`src/rtl/sel_encoder_if.sv`:
```
// -----------------------------------------------------------------------------
// sel_encoder_if
// Request/result bundle for the sel_encoder one-hot priority encoder.
//   req        : N-bit request lines (one-hot intended), producer -> encoder
//   req_valid  : req is presented this cycle
//   req_ready  : encoder accepts req this cycle
//   code       : CW-bit encoded index, encoder -> consumer
//   code_valid : code holds an undelivered result
//   code_ready : consumer takes code this cycle
//   err_zero   : one-cycle pulse after an all-zero accept
//   err_multi  : one-cycle pulse after a multi-hot accept
//   err_cnt    : saturating count of err_multi pulses
// master : the environment (producer + consumer); slave : the encoder.
// -----------------------------------------------------------------------------
interface sel_encoder_if #(
    parameter int N  = 8,
    parameter int CW = 3
);
    logic [N-1:0]  req;
    logic          req_valid;
    logic          req_ready;
    logic [CW-1:0] code;
    logic          code_valid;
    logic          code_ready;
    logic          err_zero;
    logic          err_multi;
    logic [7:0]    err_cnt;

    modport master (
        output req, req_valid, code_ready,
        input  req_ready, code, code_valid, err_zero, err_multi, err_cnt
    );

    modport slave (
        input  req, req_valid, code_ready,
        output req_ready, code, code_valid, err_zero, err_multi, err_cnt
    );
endinterface

```
`src/rtl/sel_encoder.sv`:
```
// -----------------------------------------------------------------------------
// sel_encoder
// Registered priority encoder with a one-deep valid/ready output stage.
// Highest set request bit wins. An accepted all-zero request is consumed
// without producing a code and flags err_zero. With the optional macro
// SEL_ENCODER_UNIQUE_CHECK_EN defined, accepted multi-hot requests pulse
// err_multi and bump a saturating 8-bit err_cnt; without it both read 0.
// Ports:
//   clk   : sole clock, rising edge
//   rst_n : asynchronous active-low reset
//   bus   : sel_encoder_if.slave (req/req_valid/req_ready, code/code_valid/
//           code_ready, err_zero, err_multi, err_cnt)
// Parameters: N request lines (power of two, 2..64), CW = log2(N).
// -----------------------------------------------------------------------------
module sel_encoder #(
    parameter int N  = 8,
    parameter int CW = 3
) (
    input  logic         clk,
    input  logic         rst_n,
    sel_encoder_if.slave bus
);

    typedef enum logic {
        EMPTY = 1'b0,
        FULL  = 1'b1
    } state_t;

    // Highest set bit wins: later iterations overwrite lower matches.
    function automatic logic [CW-1:0] prio_enc(input logic [N-1:0] r);
        logic [CW-1:0] idx;
        idx = {CW{1'b0}};
        for (int i = 0; i < N; i++) begin
            if (r[i]) begin
                idx = i[CW-1:0];
            end
        end
        return idx;
    endfunction

`ifdef SEL_ENCODER_UNIQUE_CHECK_EN
    // Clearing the lowest set bit leaves something only if two or more were set.
    function automatic logic is_multi(input logic [N-1:0] r);
        return (r & (r - {{(N-1){1'b0}}, 1'b1})) != {N{1'b0}};
    endfunction
`endif

    state_t        state_r;
    logic [CW-1:0] code_r;
    logic          err_zero_r;

    logic          code_valid_s;
    logic          req_ready_s;
    logic          accept_s;
    logic          nonzero_s;
    logic          transfer_s;
    logic [CW-1:0] enc_s;

    assign code_valid_s = (state_r == FULL);
    // The stage frees up in the same cycle the consumer drains it.
    assign req_ready_s  = ~code_valid_s | bus.code_ready;
    assign accept_s     = bus.req_valid & req_ready_s;
    assign nonzero_s    = |bus.req;
    assign transfer_s   = code_valid_s & bus.code_ready;
    assign enc_s        = prio_enc(bus.req);

    // Output-stage FSM: holds the code until transferred, reloads back-to-back.
    always_ff @(posedge clk or negedge rst_n) begin
        if (!rst_n) begin
            state_r    <= EMPTY;
            code_r     <= {CW{1'b0}};
            err_zero_r <= 1'b0;
        end else begin
            err_zero_r <= accept_s & ~nonzero_s;
            case (state_r)
                EMPTY: begin
                    if (accept_s && nonzero_s) begin
                        state_r <= FULL;
                        code_r  <= enc_s;
                    end else begin
                        state_r <= EMPTY;
                    end
                end
                FULL: begin
                    // An accept while FULL implies code_ready=1, i.e. the old code leaves.
                    if (accept_s && nonzero_s) begin
                        state_r <= FULL;
                        code_r  <= enc_s;
                    end else if (transfer_s) begin
                        state_r <= EMPTY;
                    end else begin
                        state_r <= FULL;
                    end
                end
                default: begin
                    state_r <= EMPTY;
                end
            endcase
        end
    end

`ifdef SEL_ENCODER_UNIQUE_CHECK_EN
    logic       err_multi_r;
    logic [7:0] err_cnt_r;
    logic       multi_hit_s;

    assign multi_hit_s = accept_s & is_multi(bus.req);

    // Multi-hot pulse and saturating event counter.
    always_ff @(posedge clk or negedge rst_n) begin
        if (!rst_n) begin
            err_multi_r <= 1'b0;
            err_cnt_r   <= 8'd0;
        end else begin
            err_multi_r <= multi_hit_s;
            if (multi_hit_s && (err_cnt_r != 8'd255)) begin
                err_cnt_r <= err_cnt_r + 8'd1;
            end else begin
                err_cnt_r <= err_cnt_r;
            end
        end
    end

    assign bus.err_multi = err_multi_r;
    assign bus.err_cnt   = err_cnt_r;
`else
    assign bus.err_multi = 1'b0;
    assign bus.err_cnt   = 8'd0;
`endif

    assign bus.req_ready  = req_ready_s;
    assign bus.code       = code_r;
    assign bus.code_valid = code_valid_s;
    assign bus.err_zero   = err_zero_r;

endmodule

```
`src/flat_wrapper.sv`:
```
// flat-port wrapper written by rule: the top's interface ports become plain ports
module sel_encoder_flat 
#(
    parameter int N  = 8,
    parameter int CW = 3
)
  (clk, rst_n, bus_req, bus_req_valid, bus_code_ready, bus_req_ready, bus_code, bus_code_valid, bus_err_zero, bus_err_multi, bus_err_cnt);
  sel_encoder_if #(.N(N), .CW(CW)) bus_i ();
  input  logic clk;
  input  logic rst_n;
  input wire logic [$bits(bus_i.req)-1:0] bus_req;
  input wire logic [$bits(bus_i.req_valid)-1:0] bus_req_valid;
  input wire logic [$bits(bus_i.code_ready)-1:0] bus_code_ready;
  output wire logic [$bits(bus_i.req_ready)-1:0] bus_req_ready;
  output wire logic [$bits(bus_i.code)-1:0] bus_code;
  output wire logic [$bits(bus_i.code_valid)-1:0] bus_code_valid;
  output wire logic [$bits(bus_i.err_zero)-1:0] bus_err_zero;
  output wire logic [$bits(bus_i.err_multi)-1:0] bus_err_multi;
  output wire logic [$bits(bus_i.err_cnt)-1:0] bus_err_cnt;
  assign bus_i.req = bus_req;
  assign bus_i.req_valid = bus_req_valid;
  assign bus_i.code_ready = bus_code_ready;
  assign bus_req_ready = bus_i.req_ready;
  assign bus_code = bus_i.code;
  assign bus_code_valid = bus_i.code_valid;
  assign bus_err_zero = bus_i.err_zero;
  assign bus_err_multi = bus_i.err_multi;
  assign bus_err_cnt = bus_i.err_cnt;
  sel_encoder #(.N(N), .CW(CW)) u_core (.clk(clk), .rst_n(rst_n), .bus(bus_i));
endmodule
```
`config.mk`:
```
export PLATFORM = ihp-sg13g2
export DESIGN_NAME = sel_encoder_flat
export DESIGN_NICKNAME = d
export VERILOG_FILES = /design/src/rtl/sel_encoder_if.sv /design/src/rtl/sel_encoder.sv /design/src/flat_wrapper.sv
export SDC_FILE = /design/constraint.sdc
export NUM_CORES = 1
export LEC_CHECK = 0
export BUFFER_PORTS_ARGS = -buffer_cell sg13g2_buf_4
export CORE_AREA = 17 17 80 83
export DETAILED_ROUTE_END_ITERATION = 8
export DIE_AREA = 0 0 97 100
export HOLD_SLACK_MARGIN = 0.05
export SLEW_MARGIN = 25
export SYNTH_ARGS = -nofsm -noshare
export SYNTH_HDL_FRONTEND = slang
export SYNTH_SLANG_ARGS = --single-unit
export TNS_END_PERCENT = 50
```
`constraint.sdc`:
```
create_clock -name clk -period 0.8 [get_ports clk]
set_input_delay 0.04 -clock clk [delete_from_list [all_inputs] [get_ports clk]]
set_output_delay 0.04 -clock clk [all_outputs]
set_load 0.005 [all_outputs]
```
After elaboration in Yosys (flattened, before gate mapping):

Index checks and enable logic that the tools add are counted.
Widths: inputs -> output; s select.

* muxes and demuxes: 12
* bitwise logic cells: 6
* reduce and logical (&&, ||, !) cells: 2

Operator list (number)
* $mux 3: 7
* $reduce_or 8->1: 1
* $mux 1: 4
* $and 1x1->1: 3
* $not 1->1: 2
* $pmux 1 s2: 1
* $logic_and 1x1->1: 1
* $or 1x1->1: 1

* bits in registers: 5
* input bits: 12
* logic and storage cells: 23

Depth between registers and ports, before layout:

Gate-level depths: netlist (run 1).

* word-level depth: 8
* gate-level depth with buffers: 4
* gate-level depth less buffers: 4

Worst setup path before layout (run 1):

Ideal clock, no wire load.

* path type: reg2reg
* from: register u_core.state_r (netlist: u_core.bus.code_valid)
* to: register u_core.code_r[0] (netlist: u_core.bus.code[0])
* data arrival time: 0.541 ns
* data required time: 0.678 ns
* setup slack: 0.137 ns
* cell stages (with the launch flop): 5
* path buffers: 0
* clock period less this slack: 0.663 ns
* path through: dfrbpq_1 -> nand2b_2 -> nand2_2 -> nand2b_2 -> mux2_1

* cells in the longest elaborated chain, start to end: 4

Ends and longest elaborated chain
* start: declaration: line sel_encoder.sv:48 `state_t state_r;`
* start signal: assignment: line sel_encoder.sv:70 `state_r <= EMPTY;`
* start signal: assignment: line sel_encoder.sv:78 `state_r <= FULL;`
* start signal: assignment: line sel_encoder.sv:81 `state_r <= EMPTY;`
* $not 1->1: line sel_encoder.sv:61 `assign req_ready_s = ~code_valid_s | bus.code_ready;`
* $or 1x1->1: line sel_encoder.sv:61
* via bus_req_ready: line flat_wrapper.sv:14 `output wire logic [$bits(bus_i.req_ready)-1:0] bus_req_ready;`
* $and 1x1->1: line sel_encoder.sv:62 `assign accept_s = bus.req_valid & req_ready_s;`
* $logic_and 1x1->1: line sel_encoder.sv:77, sel_encoder.sv:86
* end signal: assignment: line sel_encoder.sv:71 `code_r <= {CW{1'b0}};`
* end signal: assignment: line sel_encoder.sv:79 `code_r <= enc_s;`
* end signal: assignment: line sel_encoder.sv:88 `code_r <= enc_s;`
* end: declaration: line sel_encoder.sv:49 `logic [CW-1:0] code_r;`

The timed path passes the listed nets, and every way through them passes these cells.
A chain may end at the register's enable or synchronous reset.

Worst setup path after layout (run 1):

* from: register u_core.state_r (netlist: u_core.bus.code_valid)
* to: register u_core.code_r[1] (netlist: u_core.bus.code[1])

* cells in the longest elaborated chain, start to end: 4

Ends and longest elaborated chain (line)
* $not 1->1: sel_encoder.sv:61, sel_encoder.sv:75
* $or 1x1->1: sel_encoder.sv:61
* $and 1x1->1: sel_encoder.sv:62
* $logic_and 1x1->1: sel_encoder.sv:77, sel_encoder.sv:86

Every way passes these cells.

==> results.toml, run 1 <==
[outcome]
result_of_the_run = "finished clean"

[min_path]
holdCritPathClass = "input pin to flop"

[logic_synthesis]
post-synth-top-area-cell = "sg13g2_dfrbpq_1"
synth_area_um2 = 568
yosysUniqueCellTypes = 15
synth.top_cells.by_area = "sg13g2_dfrbpq_1 (43%), sg13g2_buf_1 (12%), sg13g2_nor4_2 (7.7%), sg13g2_mux2_1 (6.4%), sg13g2_nand2b_2 (5.1%)"
synthCells = 37
synth-warning-count = 1
post_syn_area_per_cell_um2 = 15.3
synth.top_cell.area_share = 0.431
seq_area_frac_synth = 0.431
synth.ff_latch_count = 5

[final_layout]
instances_no_fill = 57
drive_gt1_frac = 0.491
finalNetCount = 70
area_growth_syn_to_layout_pct = 47.9
fillerInstances = 282
antenna_cells = 0

[die]
core_area_mm2 = 0.00377
nWellTaps = 0
chipWidth_um = 97
rows = 16
initial_utilization = 0.150
design.die.area_mm2 = 0.00970
io_pins = 27
die_height_um = 100

[setup_path]
worstPathBufferInverterCount = 0
critPathMostFrequentCell = "sg13g2_nand2b_2"
critical_path.cell_chain = "nand2b_2, nand2_2, nand2b_2, mux2_1"
cp-start-kind = "flop"
worstPathMaxFanout = 4
regToRegSetupSlack_ns = 0.10
timing.critical_path.required_ns = 0.83
maximum_cell_stage_delay_along_the_critical_path_ns = 0.20
crit_path_end_kind = "flop"
timing.critical_path.slowest_stage_cell = "sg13g2_dfrbpq_1"
worst-setup-path-type = "flop to flop"
path_delay_family = "simple AND/OR/NAND/NOR gates"
worstPathArrival_ns = 0.73

[detailed_routing]
wl_metal2_um = 655
detail-route-antenna-nets = 0
metal3RoutedLength_um = 707
via_count = 260
totalWireLength_mm = 1.36
post_drt_via_cell_ratio = 4.56
drtPass1Iterations = 2
routedWlPerCell_um = 23.9
drc_errors = 0
dr.first_iter.drc_count = 6
wl_metal4_um = 0

[pwr]
power-per-cell-area_mw_per_mm2 = 735
clock_power_share = 0.223
net-switching-power_uw = 112
seq_power_share = 0.593
power_frac_comb = 0.183
power_report.internal_total_uw = 505
pleak_uw = 0.185
switching_share = 0.182
max-vdd-ir-drop_mv = 2.14

[global_route]
first_global_vias = 296
number_of_antenna_violations_at_the_first_check_in_global_routing = 0
globalRouteTotalUtil = 0.0204
grt_first_pass_wirelength_mm = 1.91
overflow = 0
grt_max_degree = 6

[sta]
finClkSkew_ns = 0.00374
fin_hold_ws_ns = 0.0700
max_slew.worst_pin.slew_ns = 0.170
final_period_minus_worst_setup_slack_ns = 0.698
slew_violations = 0
totalNegativeSetupSlack_ns = 0
final-hold-violation-count = 0
setup_repair_after_global_routing_missed_its_margin = "no"
drv_fanout = 0
final.period_utilization = 0.872
slew_headroom = 0.932
finalSetupViolCount = 0
clock.fmax_mhz = 1430

[place]
numPortBuffers = 17
gp_congestion = 0.526
placed_cells = 53
half_perimeter_wire_length_after_detailed_placement_mm = 1.24

[clocking]
cts_buffer_depth = 2
cts_post_setup_buffers_inserted = 0
post_cts_resize_count = 0
clock_sink_count = 5
cts.clk_slew.worst_paths_ns = 0.04
clock_root_buffer = "sg13g2_buf_2"
insertion_delay_ns = 0.14
cts_made_buffers = 3
clock_tree_from_tritoncts = "built"
ctsHtreeMaxLevel = 1
ctsHoldBuffers = 0

[flow_run]
max_cap_viol_count = 0
power by group through the flow:
stage	clock (uW)	combinational (uW)	sequential (uW)
final	138	113	366
after detailed placement	0	114	369
after global placement	0	113	369
after CTS	140	114	367
after global routing	153	125	368
after floorplan	0	44.9	367
layout by cell type, fill, tap and decap left out:
cell type	Yosys	final
sg13g2_mux2_1	2	2
sg13g2_a21oi_1	2	2
sg13g2_nor4_2	2	2
sg13g2_nand2_1	2	2
sg13g2_nor2_1	2	2
sg13g2_buf_4	0	17
sg13g2_nor3_1	1	1
sg13g2_or2_2	1	1
sg13g2_o21ai_1	3	3
sg13g2_buf_2	0	3
sg13g2_tielo	1	9
sg13g2_inv_1	2	3
sg13g2_nand2_2	2	2
sg13g2_dfrbpq_1	5	5
sg13g2_nand2b_2	2	2
sg13g2_or3_2	1	1
per-layer routing:
layer   GRT usage  part of all wire
Metal2     0.0479              0.48
Metal3     0.0353              0.52
Metal4          0                 0
Metal5          0                 0
synthesized netlist by cell type, drive strengths merged:
cell and number:
inv 2, or2 1, dfrbpq 5, a21oi 2, mux2 2, o21ai 3, nor2 2, tielo 1
nand2 4, nor3 1, nand2b 2, buf 9, nor4 2, or3 1
final cells by class:
cell class	count	area, um2	area share
clock buffer	3	27.2	0.0324
multi-input combinational	20	240	0.285
inverter	2	10.9	0.0130
clock inverter	1	5.44	0.00648
tie	9	65.3	0.0778
sequential	5	245	0.292
timing repair buffer	17	247	0.294
sequential cells by signal, indices dropped and copies added, names as in the netlist:
register / cells
u_core.bus.err_zero: 1
u_core.bus.code_valid: 1
u_core.bus.code: 3
path summary, 6_finish.rpt:
check / from / endpoint / cells after the start
max: u_core.bus.code_valid$_DFF_PN0_ / u_core.bus.code[1]$_DFFE_PN0P_ / 4
min: bus_req_valid / u_core.bus.err_zero$_DFF_PN0_ / 3
max reg2reg: u_core.bus.code_valid$_DFF_PN0_ / u_core.bus.code[1]$_DFFE_PN0P_ / 4
min reg2reg: u_core.bus.code_valid$_DFF_PN0_ / u_core.bus.code_valid$_DFF_PN0_ / 2
max in group asynchronous: rst_n / u_core.bus.code[2]$_DFFE_PN0P_ / 1
min in group asynchronous: rst_n / u_core.bus.err_zero$_DFF_PN0_ / 1
logic make-up (layout without fill, tap and decap cells):
kind of cell | Yosys count | in the layout | synth area share
AOI/OAI and AO/OA | 5 | 5 | 0.0799
buffers and inverters | 11 | 23 | 0.134
DFF | 5 | 5 | 0.431
muxes | 2 | 2 | 0.0639
other | 1 | 9 | 0.0128
and+or+nand+nor | 13 | 13 | 0.278
through the flow:
step | util | setup WS, ns | power [uW] | instance area (um2)
global placement | 0.214 | 0.0977 | 482 | 807
global route | 0.223 | 0.0340 | 646 | 840
floorplan | - | 0.137 | 411 | 626
detailed placement | 0.214 | 0.0711 | 484 | 807
finish | 0.223 | 0.102 | 617 | 840
CTS | 0.223 | 0.0887 | 621 | 840
worst register-to-register path: cells and delay by family (launching register included):
kind | cells | stage delay, ns
flip-flops | 1 | 0.20
multiplexers | 1 | 0.15
AND/OR/NAND/NOR | 3 | 0.24
Power figures use the tool's default switching activity.
==> run 2, diff against run 1 <==
--- a/config.mk
+++ b/config.mk
@@ -5,10 +5,10 @@
 export SDC_FILE = /design/constraint.sdc
 export NUM_CORES = 1
 export LEC_CHECK = 0
-export BUFFER_PORTS_ARGS = -buffer_cell sg13g2_buf_4
 export CORE_AREA = 17 17 80 83
 export DETAILED_ROUTE_END_ITERATION = 8
 export DIE_AREA = 0 0 97 100
+export DONT_BUFFER_PORTS = 1
 export HOLD_SLACK_MARGIN = 0.05
 export SLEW_MARGIN = 25
 export SYNTH_ARGS = -nofsm -noshare
==> results.toml, run 2 (synthesis results as in run 1) <==
[outcome]
result_of_the_run = "finished clean"

[sta]
drv_fanout = 0
final_period_minus_worst_setup_slack_ns = 0.744
finClkSkew_ns = 0.000749
setup_repair_after_global_routing_missed_its_margin = "no"
final-hold-violation-count = 0
totalNegativeSetupSlack_ns = 0
clock.fmax_mhz = 1340
finalSetupViolCount = 0
final.period_utilization = 0.930
slew_violations = 0
max_slew.worst_pin.slew_ns = 0.161
slew_headroom = 0.936

[detailed_routing]
post_drt_via_cell_ratio = 4.70
dr.first_iter.drc_count = 10
drc_errors = 0
drtPass1Iterations = 2
totalWireLength_mm = 1.32
detail-route-antenna-nets = 0
routedWlPerCell_um = 30.0
via_count = 207

[global_route]
globalRouteTotalUtil = 0.0217
number_of_antenna_violations_at_the_first_check_in_global_routing = 0
grt_first_pass_wirelength_mm = 1.90
grt_max_degree = 6
overflow = 0
first_global_vias = 265

[clocking]
clock_sink_count = 5
cts.clk_slew.worst_paths_ns = 0.04
cts_buffer_depth = 2
cts_post_setup_buffers_inserted = 0
insertion_delay_ns = 0.14
cts_made_buffers = 3
clock_root_buffer = "sg13g2_buf_2"
ctsHtreeMaxLevel = 1
clock_tree_from_tritoncts = "built"

[place]
half_perimeter_wire_length_after_detailed_placement_mm = 1.17
numPortBuffers = 0
placed_cells = 37
gp_congestion = 0.514

[flow_run]
max_cap_viol_count = 0

[setup_path]
worstPathMaxFanout = 3
crit_path_end_kind = "flop"
timing.critical_path.required_ns = 0.82
cp-start-kind = "input pin"
worstPathArrival_ns = 0.77
worst-setup-path-type = "input pin to flop"

[final_layout]
drive_gt1_frac = 0.250
area_growth_syn_to_layout_pct = 14.4
fillerInstances = 285
most_used_cells_in_the_layout_excluding_fill_and_tap_cells = "sg13g2_tielo (9), sg13g2_dfrbpq_1 (5)"
antenna_cells = 0
instances_no_fill = 44
layout.cells.most_common = "sg13g2_tielo"
largest_register_ffs = 3
finalNetCount = 57

[min_path]
holdCritPathClass = "input pin to flop"

[pwr]
pleak_uw = 0.195
power-per-cell-area_mw_per_mm2 = 862
max-vdd-ir-drop_mv = 0.773

[die]
io_pins = 27
core_area_mm2 = 0.00377
rows = 16
initial_utilization = 0.150
chipWidth_um = 97
design.die.area_mm2 = 0.00970
nWellTaps = 0
die_height_um = 100
-- run 2: cell count changes in the layout (fill, tap and decap cells not counted), sizes merged --
cell | before | now
dlygate4sd3 | 0 | 3
buf | 20 | 4
-- run 2: final cells by class --
| type | instances | area [um2] | share of cell area |
|---|---|---|---|
| clock inverter | 1 | 5.44 | 0.00838 |
| clock buffer | 3 | 27.2 | 0.0419 |
| inverter | 2 | 10.9 | 0.0168 |
| sequential | 5 | 245 | 0.377 |
| multi-input combinational | 20 | 240 | 0.369 |
| timing repair buffer | 4 | 56.2 | 0.0866 |
| tie | 9 | 65.3 | 0.101 |
-- run 2: timing repair --
action                                 CTS  global route
hold buffers                             3             0
endpoints found under the hold margin    8             0
resized for setup                        0             0
-- run 2: per-stage QoR --
stage | utilization | hold WS, ns | power [uW] | worst slack [ns] | area (um2)
floorplan | - | 0.137 | 411 | 0.137 | 626
global placement | 0.150 | 0.140 | 416 | 0.112 | 568
detailed placement | 0.150 | 0.140 | 417 | 0.0976 | 568
CTS | 0.172 | 0.0537 | 566 | 0.0526 | 650
global route | 0.172 | 0.0623 | 594 | 0.00516 | 650
finish | 0.172 | 0.0550 | 560 | 0.0558 | 650
-- run 2: power by group --
| part | internal, uW | total, uW | switching, uW |
|---|---|---|---|
| combinational | 28.5 | 52.8 | 24.3 |
| clock | 77.2 | 139 | 61.7 |
| sequential | 356 | 368 | 12.2 |
-- run 2: path summary, 6_finish.rpt --
check | from | to | slack [ns] | cells past startpoint
max | bus_req[1] | u_core.bus.err_zero$_DFF_PN0_ | 0.06 | 4
min | bus_req[5] | u_core.bus.code[2]$_DFFE_PN0P_ | 0.05 | 2
max reg2reg | u_core.bus.code_valid$_DFF_PN0_ | u_core.bus.code[1]$_DFFE_PN0P_ | 0.11 | 4
min reg2reg | u_core.bus.code[2]$_DFFE_PN0P_ | u_core.bus.code[2]$_DFFE_PN0P_ | 0.32 | 2
max in group asynchronous | rst_n | u_core.bus.code[0]$_DFFE_PN0P_ | 0.31 | 1
min in group asynchronous | rst_n | u_core.bus.err_zero$_DFF_PN0_ | 0.47 | 1
-- run 2: worst max-delay path: stages --
cell and delay [ns]:
sg13g2_nor4_2 0.18, sg13g2_nand2_2 0.09, sg13g2_dlygate4sd3_1 0.40, sg13g2_nor2_1 0.06
-- run 2: metal layers --
metal	routed length (um)	share of wire	global-route usage
Metal5	0	0	0
Metal4	0	0	0
Metal3	679	0.52	0.0376
Metal2	639	0.48	0.0511
